==> src/rtl/nl2_dbank_rd_pkg.sv <==
// rtl/nl2_dbank_rd_pkg.sv - shared beat type, sizing constants and select mux for the dbank read data stage
package nl2_dbank_rd_pkg;

   localparam int RD_DATA_W   = 64;
   localparam int RD_ID_W     = 1;
   localparam int RD_MAX_SRAM = 4;
   localparam int RD_DEPTH    = 4;
   localparam int RD_CREDIT_W = $clog2(RD_DEPTH + 1);

   typedef struct packed {
      logic [RD_DATA_W-1:0] data;
      logic [RD_ID_W-1:0]   id;
      logic                 last;
      logic                 excl_ok;
      logic                 tag_err;
      logic                 err;
   } rd_beat_s;

   // AND-OR mux: a bad select ORs the chosen words instead of picking a winner
   function automatic logic [RD_DATA_W-1:0] onehot_mux(
      input logic [RD_MAX_SRAM-1:0]           sel,
      input logic [RD_MAX_SRAM*RD_DATA_W-1:0] data
   );
      logic [RD_DATA_W-1:0] res;
      res = '0;
      for (int i = 0; i < RD_MAX_SRAM; i++)
         res = res | (data[i*RD_DATA_W +: RD_DATA_W] & {RD_DATA_W{sel[i]}});
      return res;
   endfunction

endpackage

==> src/rtl/nl2_cln_fifo.sv <==
// rtl/nl2_cln_fifo.sv - synchronous FIFO, head shown combinationally, push and pop allowed together when full
module nl2_cln_fifo #(
   parameter int WIDTH = 8,
   parameter int DEPTH = 4
) (
   input  logic             clk,
   input  logic             rst_a,
   input  logic             push,
   input  logic [WIDTH-1:0] push_data,
   input  logic             pop,
   output logic [WIDTH-1:0] head_data,
   output logic             empty,
   output logic             full
);

   localparam int PW = $clog2(DEPTH);
   localparam int CW = $clog2(DEPTH + 1);

   logic [WIDTH-1:0] mem [DEPTH];
   logic [PW-1:0]    wr_ptr, rd_ptr;
   logic [CW-1:0]    count;
   logic             do_push, do_pop;

   assign empty   = (count == '0);
   assign full    = (count == CW'(DEPTH));
   assign do_pop  = pop && !empty;
   assign do_push = push && (!full || do_pop);

   always_ff @(posedge clk) begin
      if (rst_a) begin
         wr_ptr <= '0;
         rd_ptr <= '0;
         count  <= '0;
      end else begin
         if (do_push)
            wr_ptr <= (wr_ptr == PW'(DEPTH - 1)) ? '0 : wr_ptr + 1'b1;
         if (do_pop)
            rd_ptr <= (rd_ptr == PW'(DEPTH - 1)) ? '0 : rd_ptr + 1'b1;
         count <= count + CW'(do_push) - CW'(do_pop);
      end
   end

   always_ff @(posedge clk) begin
      if (do_push)
         mem[wr_ptr] <= push_data;
   end

   assign head_data = mem[rd_ptr];

endmodule

==> src/rtl/nl2_new_dbank_rd_data.sv <==
// rtl/nl2_new_dbank_rd_data.sv - dbank read data capture, response queue and credit-based rd_stall
// Byte parity check on captured beats is built only when NL2_DBANK_RD_PARITY_EN is defined.
module nl2_new_dbank_rd_data
   import nl2_dbank_rd_pkg::*;
#(
   parameter int N_SRAM         = 4,
   parameter int BNK_DATA_WIDTH = RD_DATA_W,
   parameter int CMD_ID_SIZE    = RD_ID_W,
   parameter int DEPTH          = RD_DEPTH
) (
   input  logic                               dbank_ctrl_clk,
   input  logic                               rst_a,
   input  logic                               rd_issue,
   input  logic                               rd_valid,
   input  logic [N_SRAM-1:0]                  rd_sel,
   input  logic [N_SRAM*BNK_DATA_WIDTH-1:0]   rd_data,
   input  logic [N_SRAM*BNK_DATA_WIDTH/8-1:0] rd_par,
   input  logic                               rd_ecc_en,
   input  logic                               rd_last,
   input  logic                               rd_excl_ok,
   input  logic                               rd_tag_err,
   input  logic [CMD_ID_SIZE-1:0]             rd_id,
   output logic                               rd_stall,
   output logic                               rsp_valid,
   input  logic                               rsp_ready,
   output logic [BNK_DATA_WIDTH-1:0]          rsp_data,
   output logic [CMD_ID_SIZE-1:0]             rsp_id,
   output logic                               rsp_last,
   output logic                               rsp_excl_ok,
   output logic                               rsp_tag_err,
   output logic                               rsp_err,
`ifdef NL2_DBANK_RD_PARITY_EN
   output logic                               rd_par_err_sts,
`endif
   output logic                               rd_data_idle
);

   localparam int CNT_W = (DEPTH == RD_DEPTH) ? RD_CREDIT_W : $clog2(DEPTH + 1);

   logic [CNT_W-1:0]                 credit;
   logic                             rsp_hs, take_credit;
   logic [RD_MAX_SRAM-1:0]           sel_ext;
   logic [RD_MAX_SRAM*RD_DATA_W-1:0] data_ext;
   logic [RD_DATA_W-1:0]             cap_data;
   logic                             par_flag;
   rd_beat_s                         cap_beat, s1_beat, rsp_beat;
   logic                             s1_valid;
   logic [$bits(rd_beat_s)-1:0]      q_head;
   logic                             q_empty, q_full;

   assign rsp_hs      = rsp_valid && rsp_ready;
   assign take_credit = rd_issue && (credit != '0);
   assign rd_stall    = (credit == '0);

   // One credit per queue slot: a read is only issued once its beat has a guaranteed home
   always_ff @(posedge dbank_ctrl_clk) begin
      if (rst_a)
         credit <= CNT_W'(DEPTH);
      else if (take_credit && !rsp_hs)
         credit <= credit - 1'b1;
      else if (rsp_hs && !take_credit)
         credit <= credit + 1'b1;
   end

   always_comb begin
      sel_ext  = '0;
      data_ext = '0;
      sel_ext[N_SRAM-1:0]                 = rd_sel;
      data_ext[N_SRAM*BNK_DATA_WIDTH-1:0] = rd_data;
   end

   assign cap_data = onehot_mux(sel_ext, data_ext);

`ifdef NL2_DBANK_RD_PARITY_EN
   localparam int PB = BNK_DATA_WIDTH / 8;
   logic [PB-1:0] sel_par;

   always_comb begin
      sel_par  = '0;
      par_flag = 1'b0;
      for (int i = 0; i < N_SRAM; i++)
         if (rd_sel[i]) sel_par = sel_par | rd_par[i*PB +: PB];
      for (int b = 0; b < PB; b++)
         if ((^cap_data[b*8 +: 8]) != sel_par[b]) par_flag = rd_ecc_en;
   end

   always_ff @(posedge dbank_ctrl_clk) begin
      if (rst_a)
         rd_par_err_sts <= 1'b0;
      else if (s1_valid && s1_beat.err)
         rd_par_err_sts <= 1'b1;
   end
`else
   logic unused_par;
   assign unused_par = ^{rd_par, rd_ecc_en};
   assign par_flag   = 1'b0;
`endif

   always_comb begin
      cap_beat         = '0;
      cap_beat.data    = cap_data;
      cap_beat.id      = rd_id;
      cap_beat.last    = rd_last;
      cap_beat.excl_ok = rd_excl_ok;
      cap_beat.tag_err = rd_tag_err;
      cap_beat.err     = par_flag;
   end

   always_ff @(posedge dbank_ctrl_clk) begin
      if (rst_a) begin
         s1_valid <= 1'b0;
         s1_beat  <= '0;
      end else begin
         s1_valid <= rd_valid;
         if (rd_valid)
            s1_beat <= cap_beat;
      end
   end

   nl2_cln_fifo #(
      .WIDTH ($bits(rd_beat_s)),
      .DEPTH (DEPTH)
   ) u_rsp_q (
      .clk       (dbank_ctrl_clk),
      .rst_a     (rst_a),
      .push      (s1_valid),
      .push_data (s1_beat),
      .pop       (rsp_hs),
      .head_data (q_head),
      .empty     (q_empty),
      .full      (q_full)
   );

   // Queue storage is not reset, so an empty head is forced to zero
   assign rsp_beat     = q_empty ? '0 : rd_beat_s'(q_head);
   assign rsp_valid    = !q_empty;
   assign rsp_data     = rsp_beat.data;
   assign rsp_id       = rsp_beat.id;
   assign rsp_last     = rsp_beat.last;
   assign rsp_excl_ok  = rsp_beat.excl_ok;
   assign rsp_tag_err  = rsp_beat.tag_err;
   assign rsp_err      = rsp_beat.err;
   assign rd_data_idle = !s1_valid && q_empty && (credit == CNT_W'(DEPTH));

   a_issue_has_credit: assert property (@(posedge dbank_ctrl_clk) disable iff (rst_a)
      rd_issue |-> (credit != '0));
   a_sel_onehot: assert property (@(posedge dbank_ctrl_clk) disable iff (rst_a)
      rd_valid |-> $onehot(rd_sel));
   a_no_overflow: assert property (@(posedge dbank_ctrl_clk) disable iff (rst_a)
      s1_valid |-> (!q_full || rsp_hs));

endmodule

==> config.mk <==
export PLATFORM = ihp-sg13g2
export DESIGN_NAME = nl2_new_dbank_rd_data
export DESIGN_NICKNAME = d
export VERILOG_FILES = /design/src/rtl/nl2_dbank_rd_pkg.sv /design/src/rtl/nl2_cln_fifo.sv /design/src/rtl/nl2_new_dbank_rd_data.sv
export SDC_FILE = /design/constraint.sdc
export NUM_CORES = 1
export LEC_CHECK = 0
export BUFFER_PORTS_ARGS = -buffer_cell sg13g2_buf_4
export CORE_ASPECT_RATIO = 1.4
export CORE_MARGIN = 22
export CORE_UTILIZATION = 56
export CTS_CLUSTER_DIAMETER = 150
export DETAILED_ROUTE_END_ITERATION = 8
export PLACE_DENSITY = 0.84
export SETUP_SLACK_MARGIN = 0.1
export SYNTH_ARGS = -nofsm -noshare
export SYNTH_HDL_FRONTEND = slang
export SYNTH_HIERARCHICAL = 1
export SYNTH_SLANG_ARGS = --single-unit
==> constraint.sdc <==
create_clock -name dbank_ctrl_clk -period 1.84 [get_ports dbank_ctrl_clk]
set_input_delay 0.184 -clock dbank_ctrl_clk [delete_from_list [all_inputs] [get_ports dbank_ctrl_clk]]
set_output_delay 0.184 -clock dbank_ctrl_clk [all_outputs]
set_load 0.1 [all_outputs]
==> results of run 1 <==
[worst max-delay path: stages, from the launching register on]
cell and delay, ns:
dfrbpq_1 0.26, nor3_2 0.08, nand2b_2 0.14, inv_2 0.04
nand2b_1 0.10, o21ai_1 0.15, nor3_2 0.19, buf_2 0.13
buf_1 0.25, mux2_1 0.23
[path summary, 6_finish.rpt]
path,start,cells after the start,slack [ns],to
worst max-delay path,u_rsp_q/count[1],9,0.14,u_rsp_q/mem[2][44]
worst min-delay path,rst_a,2,0.08,s1_beat[16]
worst max register to register,u_rsp_q/count[1],9,0.14,u_rsp_q/mem[2][44]
worst min register to register,u_rsp_q/mem[2][29],1,0.32,u_rsp_q/mem[2][29]
[layout by cell type, fill, tap and decap left out, types with 48 or more instances in the layout]
cell,n
dfrbpq_1,355
o21ai_1,67
mux2_1,260
tiehi,357
mux4_1,69
buf_4,359
a22oi_1,128
buf_1,108
nor2_1,75
nor2b_1,74
buf_16,48
nand3_1,67
[sequential cells by signal, indices dropped and copies added (netlist names), named ones only]
register        count
u_rsp_q/mem       276
u_rsp_q/count       3
s1_valid            1
credit              3
u_rsp_q/wr_ptr      2
u_rsp_q/rd_ptr      2
s1_beat            68
[power by group through the flow]
stage                     clock [W]  sequential (W)  combinational (W)
after floorplan                   0          0.0124            0.00156
final                       0.00635          0.0125            0.00218
after CTS                   0.00639          0.0125            0.00216
after global placement            0          0.0125            0.00208
after detailed placement          0          0.0126            0.00213
after global routing        0.00664          0.0126            0.00234
[final cells by class]
class	count	area [um2]
clock buffers	58	2413
fillers	2155	13770
inverters	5	29.03
multi-input cells	809	12090
flip-flops and latches	357	17490
tie cells	361	2620
repair buffers	519	6554
[repair_timing]
item / in CTS / in global routing
setup endpoints to repair: 75 / 120
setup buffers: 0 / 3
gates resized for setup: 16 / 17
pin swaps: 0 / 2
hold endpoints to repair: 0 / 0
[through the flow]
step / util (%) / total power [W]
2_1_floorplan: - / 0.01397
3_3_place_gp: 70.31 / 0.01463
4_1_cts: 74.79 / 0.02108
5_1_grt: 74.96 / 0.02160
3_5_place_dp: 70.31 / 0.01475
6_report: 74.96 / 0.02106
[routing by layer]
metal   vias to the layer above  wire length [um]
Metal1                     6411                 -
Metal2                     5697             38310
Metal3                      240             27230
Metal4                        4              1443
Metal5                        -                 5
==> impl_results.md, run 1 <==
- Status: finished, final reports clean
- DRT Wirelength: ~67 mm
- Initial antenna violation count: 0
- Critical Path AT: about 1.9 ns
- Well Taps: 0
- Worst setup EP type: flip-flop
- Worst setup path category: flip-flop to flip-flop
- IO Port Bufs: 340
- Starting density of the core: between 50% and 60%
- Worst skew pair latency: ~0.33 ns
- Post-synthesis cell count: between 1000 and 1500
- Seq pwr share: 59.5%
- Count of TritonRoute iterations in the first routing pass: 5
- TritonCTS Buffers: 54
- Clock power share: 30.1%
- Bufs on Longest Clock Path: 3
- Vias in the first global route: between 10000 and 15000
- Critical Path RT: roughly 2.0 ns
- Crit path launch type: flip-flop
- Maxcap violations: 0
- Clk_skew: between 0.008 and 0.009 ns
- LEAKAGE: between 1000 and 1500 nW
- Placed cells: slightly above 2000
- Crit Path Max Fanout: 8
- Hold Violations, Final: 0
- RSZ-0062 raised after global routing: true
- Min Hold Slack: ~0.083 ns
- Clock slew seen by the registers of the worst setup and hold paths: roughly 0.03 ns
- Final setup viols: 0
- Row count: 73
- DRT antenna net count: 0
- Final period utilization: a little over 90%
- Layout area overhead: 32.08%
- Vias per inst: approximately 5.9
- First-pass GRT wire length: 99.75 mm
- Sw Pwr: 0.003490 W
- Global routing usage on Metal3: between 10% and 20%
- TritonCTS sink count: about 360
- Final TNS setup: 0 ns
- H-tree depth: 3
- DRT iter0 DRCs: between 500 and 600
- Worst-margin pin slew: 0.2800 ns
- Total track usage: 11.05%
- WL/cell: approximately 32 um
- DP Area: 38650 um2
- DP Worst Slack: ~0.087 ns
- Die Ht: 323.3 um
- DP HPWL: 53.45 mm
- Core Footprint: 54970 um2
- Max-slew headroom: 88.83%
- Mapped cell area: between 30000 and 40000 um2
- Yosys warning total: 4
- Avg Cell Area, Syn: 24.22 um2
- Switch share: 16.57%
- Detailed-route via count: between 10000 and 15000
- GRT Metal2 Usage: between 20 and 30%
- Top Usage Layer GRT: Metal2
- Grt Metal4 use: less than 1%
- Grt total ovfl: 0
- Largest net degree at the start of global routing: 9
- Share of cells above drive strength 1: a little under a quarter
- CTS hold repair buffers: 0
- Die footprint: 78710 um2
- Ant. Diodes: 0
- Int Power: between 0.015 and 0.02 W
- CTS tree: built
- Final Max Slew Viols: 0
- Die X: between 200 and 250 um
- Fin nets: about 2400
- Tmin final: 1.701 ns
- Fmax: 588.0 MHz
- Min-delay worst type: input port to flip-flop
- Clock Root Buffer: buf_8
- Worst vdd ir: around 6500 uV
- Final cell count without fillers: between 2000 and 2500
- Worst setup margin: roughly 0.14 ns
- RD Place Congestion: between 0.6 and 0.7
- Ports: around 370
- Comb pwr share: approximately 10%
- Max-fanout violation count: 0
- Pwr dens: approximately 510 nW/um2
- Layout Cell Area excl Fill: around 41000 um2
- DR DRC count: 0
No activity file was read; power rests on OpenSTA's default activity.
==> inputs of run 2 (changes only) <==
==> constraint.sdc (replaced) <==
create_clock -name dbank_ctrl_clk -period 1.84 [get_ports dbank_ctrl_clk]
set_input_delay 0.276 -clock dbank_ctrl_clk [delete_from_list [all_inputs] [get_ports dbank_ctrl_clk]]
set_output_delay 0.276 -clock dbank_ctrl_clk [all_outputs]
set_load 0.1 [all_outputs]
==> run 2 against run 1 <==
Final area rose by 0.81%. Final cell count rose by 0.62%. Utilization rose by 0.60 points. Via count rose by 1.0%. Register-to-register slack improved by 0.07 ns. Sequential power barely moved. Die area did not move. Worst hold slack improved by 0.042 ns. Non-clock buffer count rose by 13. Critical endpoint is now rsp_data[29]. Largest power group unchanged.
==> impl_results.md, run 2 (same netlist as run 1, synthesis figures left out) <==
- DR WL Metal4: 1.809 mm (+25%)
- Worst skew pair latency: 0.33 ns (about the same)
- Worst-margin pin slew: 0.2784 ns (-0.001592 ns)
- Ports: 374 (unchanged)
- Pwr dens: 508.3 nW/um2 (-0.56%)
- DR DRC count: 0 (unchanged)
- DRT Wirelength: 68.21 mm (+1.8%)
- Vias per inst: 5.879 (+0.38%)
- Final Max Slew Viols: 0 (unchanged)
- Max-fanout violation count: 0 (unchanged)
- Largest net degree at the start of global routing: 9 (unchanged)
- FF+latch area: 17490 um2 (about the same)
- Most common cell after layout, fill and taps aside: tiehi
- DRT antenna net count: 0 (unchanged)
- Fmax: 593.9 MHz (+1.0%)
- Worst setup EP type: output port
- TritonCTS sink count: 357 (unchanged)
- Fin nets: 2422 (+0.54%)
- Share of cells above drive strength 1: 23.80% (+0.14 points)
- Count of TritonRoute iterations in the first routing pass: 4 (-1)
- Initial antenna violation count: 0 (unchanged)
- WL/cell: 32.15 um (+1.2%)
- Bufs on Longest Clock Path: 3 (unchanged)
- Critical Path AT: 1.41 ns (-0.49 ns)
- Starting density of the core: 56.75% (unchanged)
- Crit Path Max Fanout: 8 (unchanged)
- CTS tree: built
- Worst path max stage delay: 0.26 ns (about the same)
- Tmin final: 1.684 ns (-0.01686 ns)
- Detailed-route via count: 12480 (+1.0%)
- DP HPWL: 54.04 mm (+1.1%)
- Vias in the first global route: 13170 (+0.88%)
- DRT iter0 DRCs: 674 (+15%)
- Die footprint: 78710 um2 (unchanged)
- Worst vdd ir: 12330 uV (+91%)
- Leading registers by flop count: u_rsp_q/mem: 276 flops, s1_beat: 68 flops
- Top Layer Used: Metal4
- Core Footprint: 54970 um2 (unchanged)
- LEAKAGE: 1201 nW (-0.53%)
- Final TNS setup: 0 ns (unchanged)
- Total track usage: 11.14% (+0.090 points)
- WL Metal2: 38.22 mm (-0.23%)
- Row count: 73 (unchanged)
- Max-slew headroom: 88.90% (about the same)
- CTS hold repair buffers: 0 (unchanged)
- Post-Route Utilization: 75.56% (+0.60 points)
- Status: finished, final reports clean
- Die X: 243.5 um (unchanged)
- Layout area overhead: 33.14%
- Area of the multi-input gates: 12140 um2 (+0.39%)
- H-tree depth: 3 (unchanged)
- Clock Root Buffer: buf_8
- Die Ht: 323.3 um (unchanged)
- Worst setup path category: flip-flop to output port
- Hold Violations, Final: 0 (unchanged)
- Metal3 wire length: 28.18 mm (+3.5%)
- Clock slew seen by the registers of the worst setup and hold paths: 0.03 ns (about the same)
- Final period utilization: 91.51% (-0.92 points)
- Maxcap violations: 0 (unchanged)
- RD Place Congestion: 0.6231 (-1.5%)
- CP cell instances: buf_8 -> buf_2 -> mux4_1 -> nor2b_1 -> buf_4
- IO Port Bufs: 340 (unchanged)
- Final setup viols: 0 (unchanged)
- Largest Register: u_rsp_q/mem
- Well Taps: 0 (unchanged)
- Fillers: 2111 (-2.0%)
- Max reg flops: 276 (unchanged)
- First-pass GRT wire length: 100.0 mm (+0.29%)
- Clk_skew: 0.01021 ns (+0.001725 ns)
- Critical Path RT: 1.56 ns (-0.48 ns)
- Most frequent cells in the layout: tiehi (357), dfrbpq_1 (354), buf_4 (335)
- Crit path launch type: flip-flop
- Critical-path top delay cell: dfrbpq_2
- RSZ-0062 raised after global routing: true
- TritonCTS Buffers: 54 (unchanged)
- Min-delay worst type: input port to flip-flop
- Ant. Diodes: 0 (unchanged)
- Min Hold Slack: 0.1252 ns (+0.04183 ns)
- Grt total ovfl: 0 (unchanged)
[run 2: changes by cell type in the layout (fill, tap and decap cells not counted), sizes merged]
cell,change
buf,+13
[run 2: timing repair]
item | 4_1_cts | 5_1_grt
resized for setup | 32 | 35
setup buffers | 2 | 1
hold endpoints to repair | 0 | 0
pin swaps | 0 | 2
setup endpoints to repair | 70 | 154
[run 2: final timing paths]
kind                                          from            endpoint  slack (ns)  cells after the start
worst max register to register    u_rsp_q/count[2]  u_rsp_q/mem[0][33]        0.21                      9
worst min register to register  u_rsp_q/mem[2][11]  u_rsp_q/mem[2][11]        0.32                      1
worst min-delay path                    rd_excl_ok          s1_beat[2]        0.13                      3
worst max-delay path                     flip-flop        rsp_data[29]        0.16                      5
[run 2: layout make-up]
type / instances / area share [%]
sequential: 357 / 42.12
clock buffer: 58 / 5.810
timing repair buffer: 532 / 16.46
tie: 361 / 6.308
multi-input combinational: 809 / 29.23
inverter: 5 / 0.06990
[run 2: per-stage QoR]
stage	setup slack [ns]	cells	power [W]	instance area (um2)
finish	0.1562	2122	0.02111	41530
floorplan	0.1162	1646	0.01398	33830
global route	0.05506	2122	0.02161	41530
CTS	0.05192	2121	0.02111	41340
global placement	0.1427	2061	0.01466	38760
detailed placement	0.1105	2061	0.01478	38760
[run 2: metal layers]
layer	global-route usage, %	vias up
Metal5	0	-
Metal2	29.42	5771
Metal1	-	6435
Metal4	0.1948	0
Metal3	16.37	269
[run 2: power by group]
part,internal (W),switching [W]
Sequential,0.0121,0.000485
Combinational,0.00137,0.000849
Clock,0.00417,0.00218
Total,0.0176,0.00351
[run 2: critical path: cells and delay by family (launching register included)]
kind	cells	cell delay, ns
buffers and inverters	3	0.47
AND/OR/NAND/NOR	1	0.13
flip-flops	1	0.26
multiplexers	1	0.22
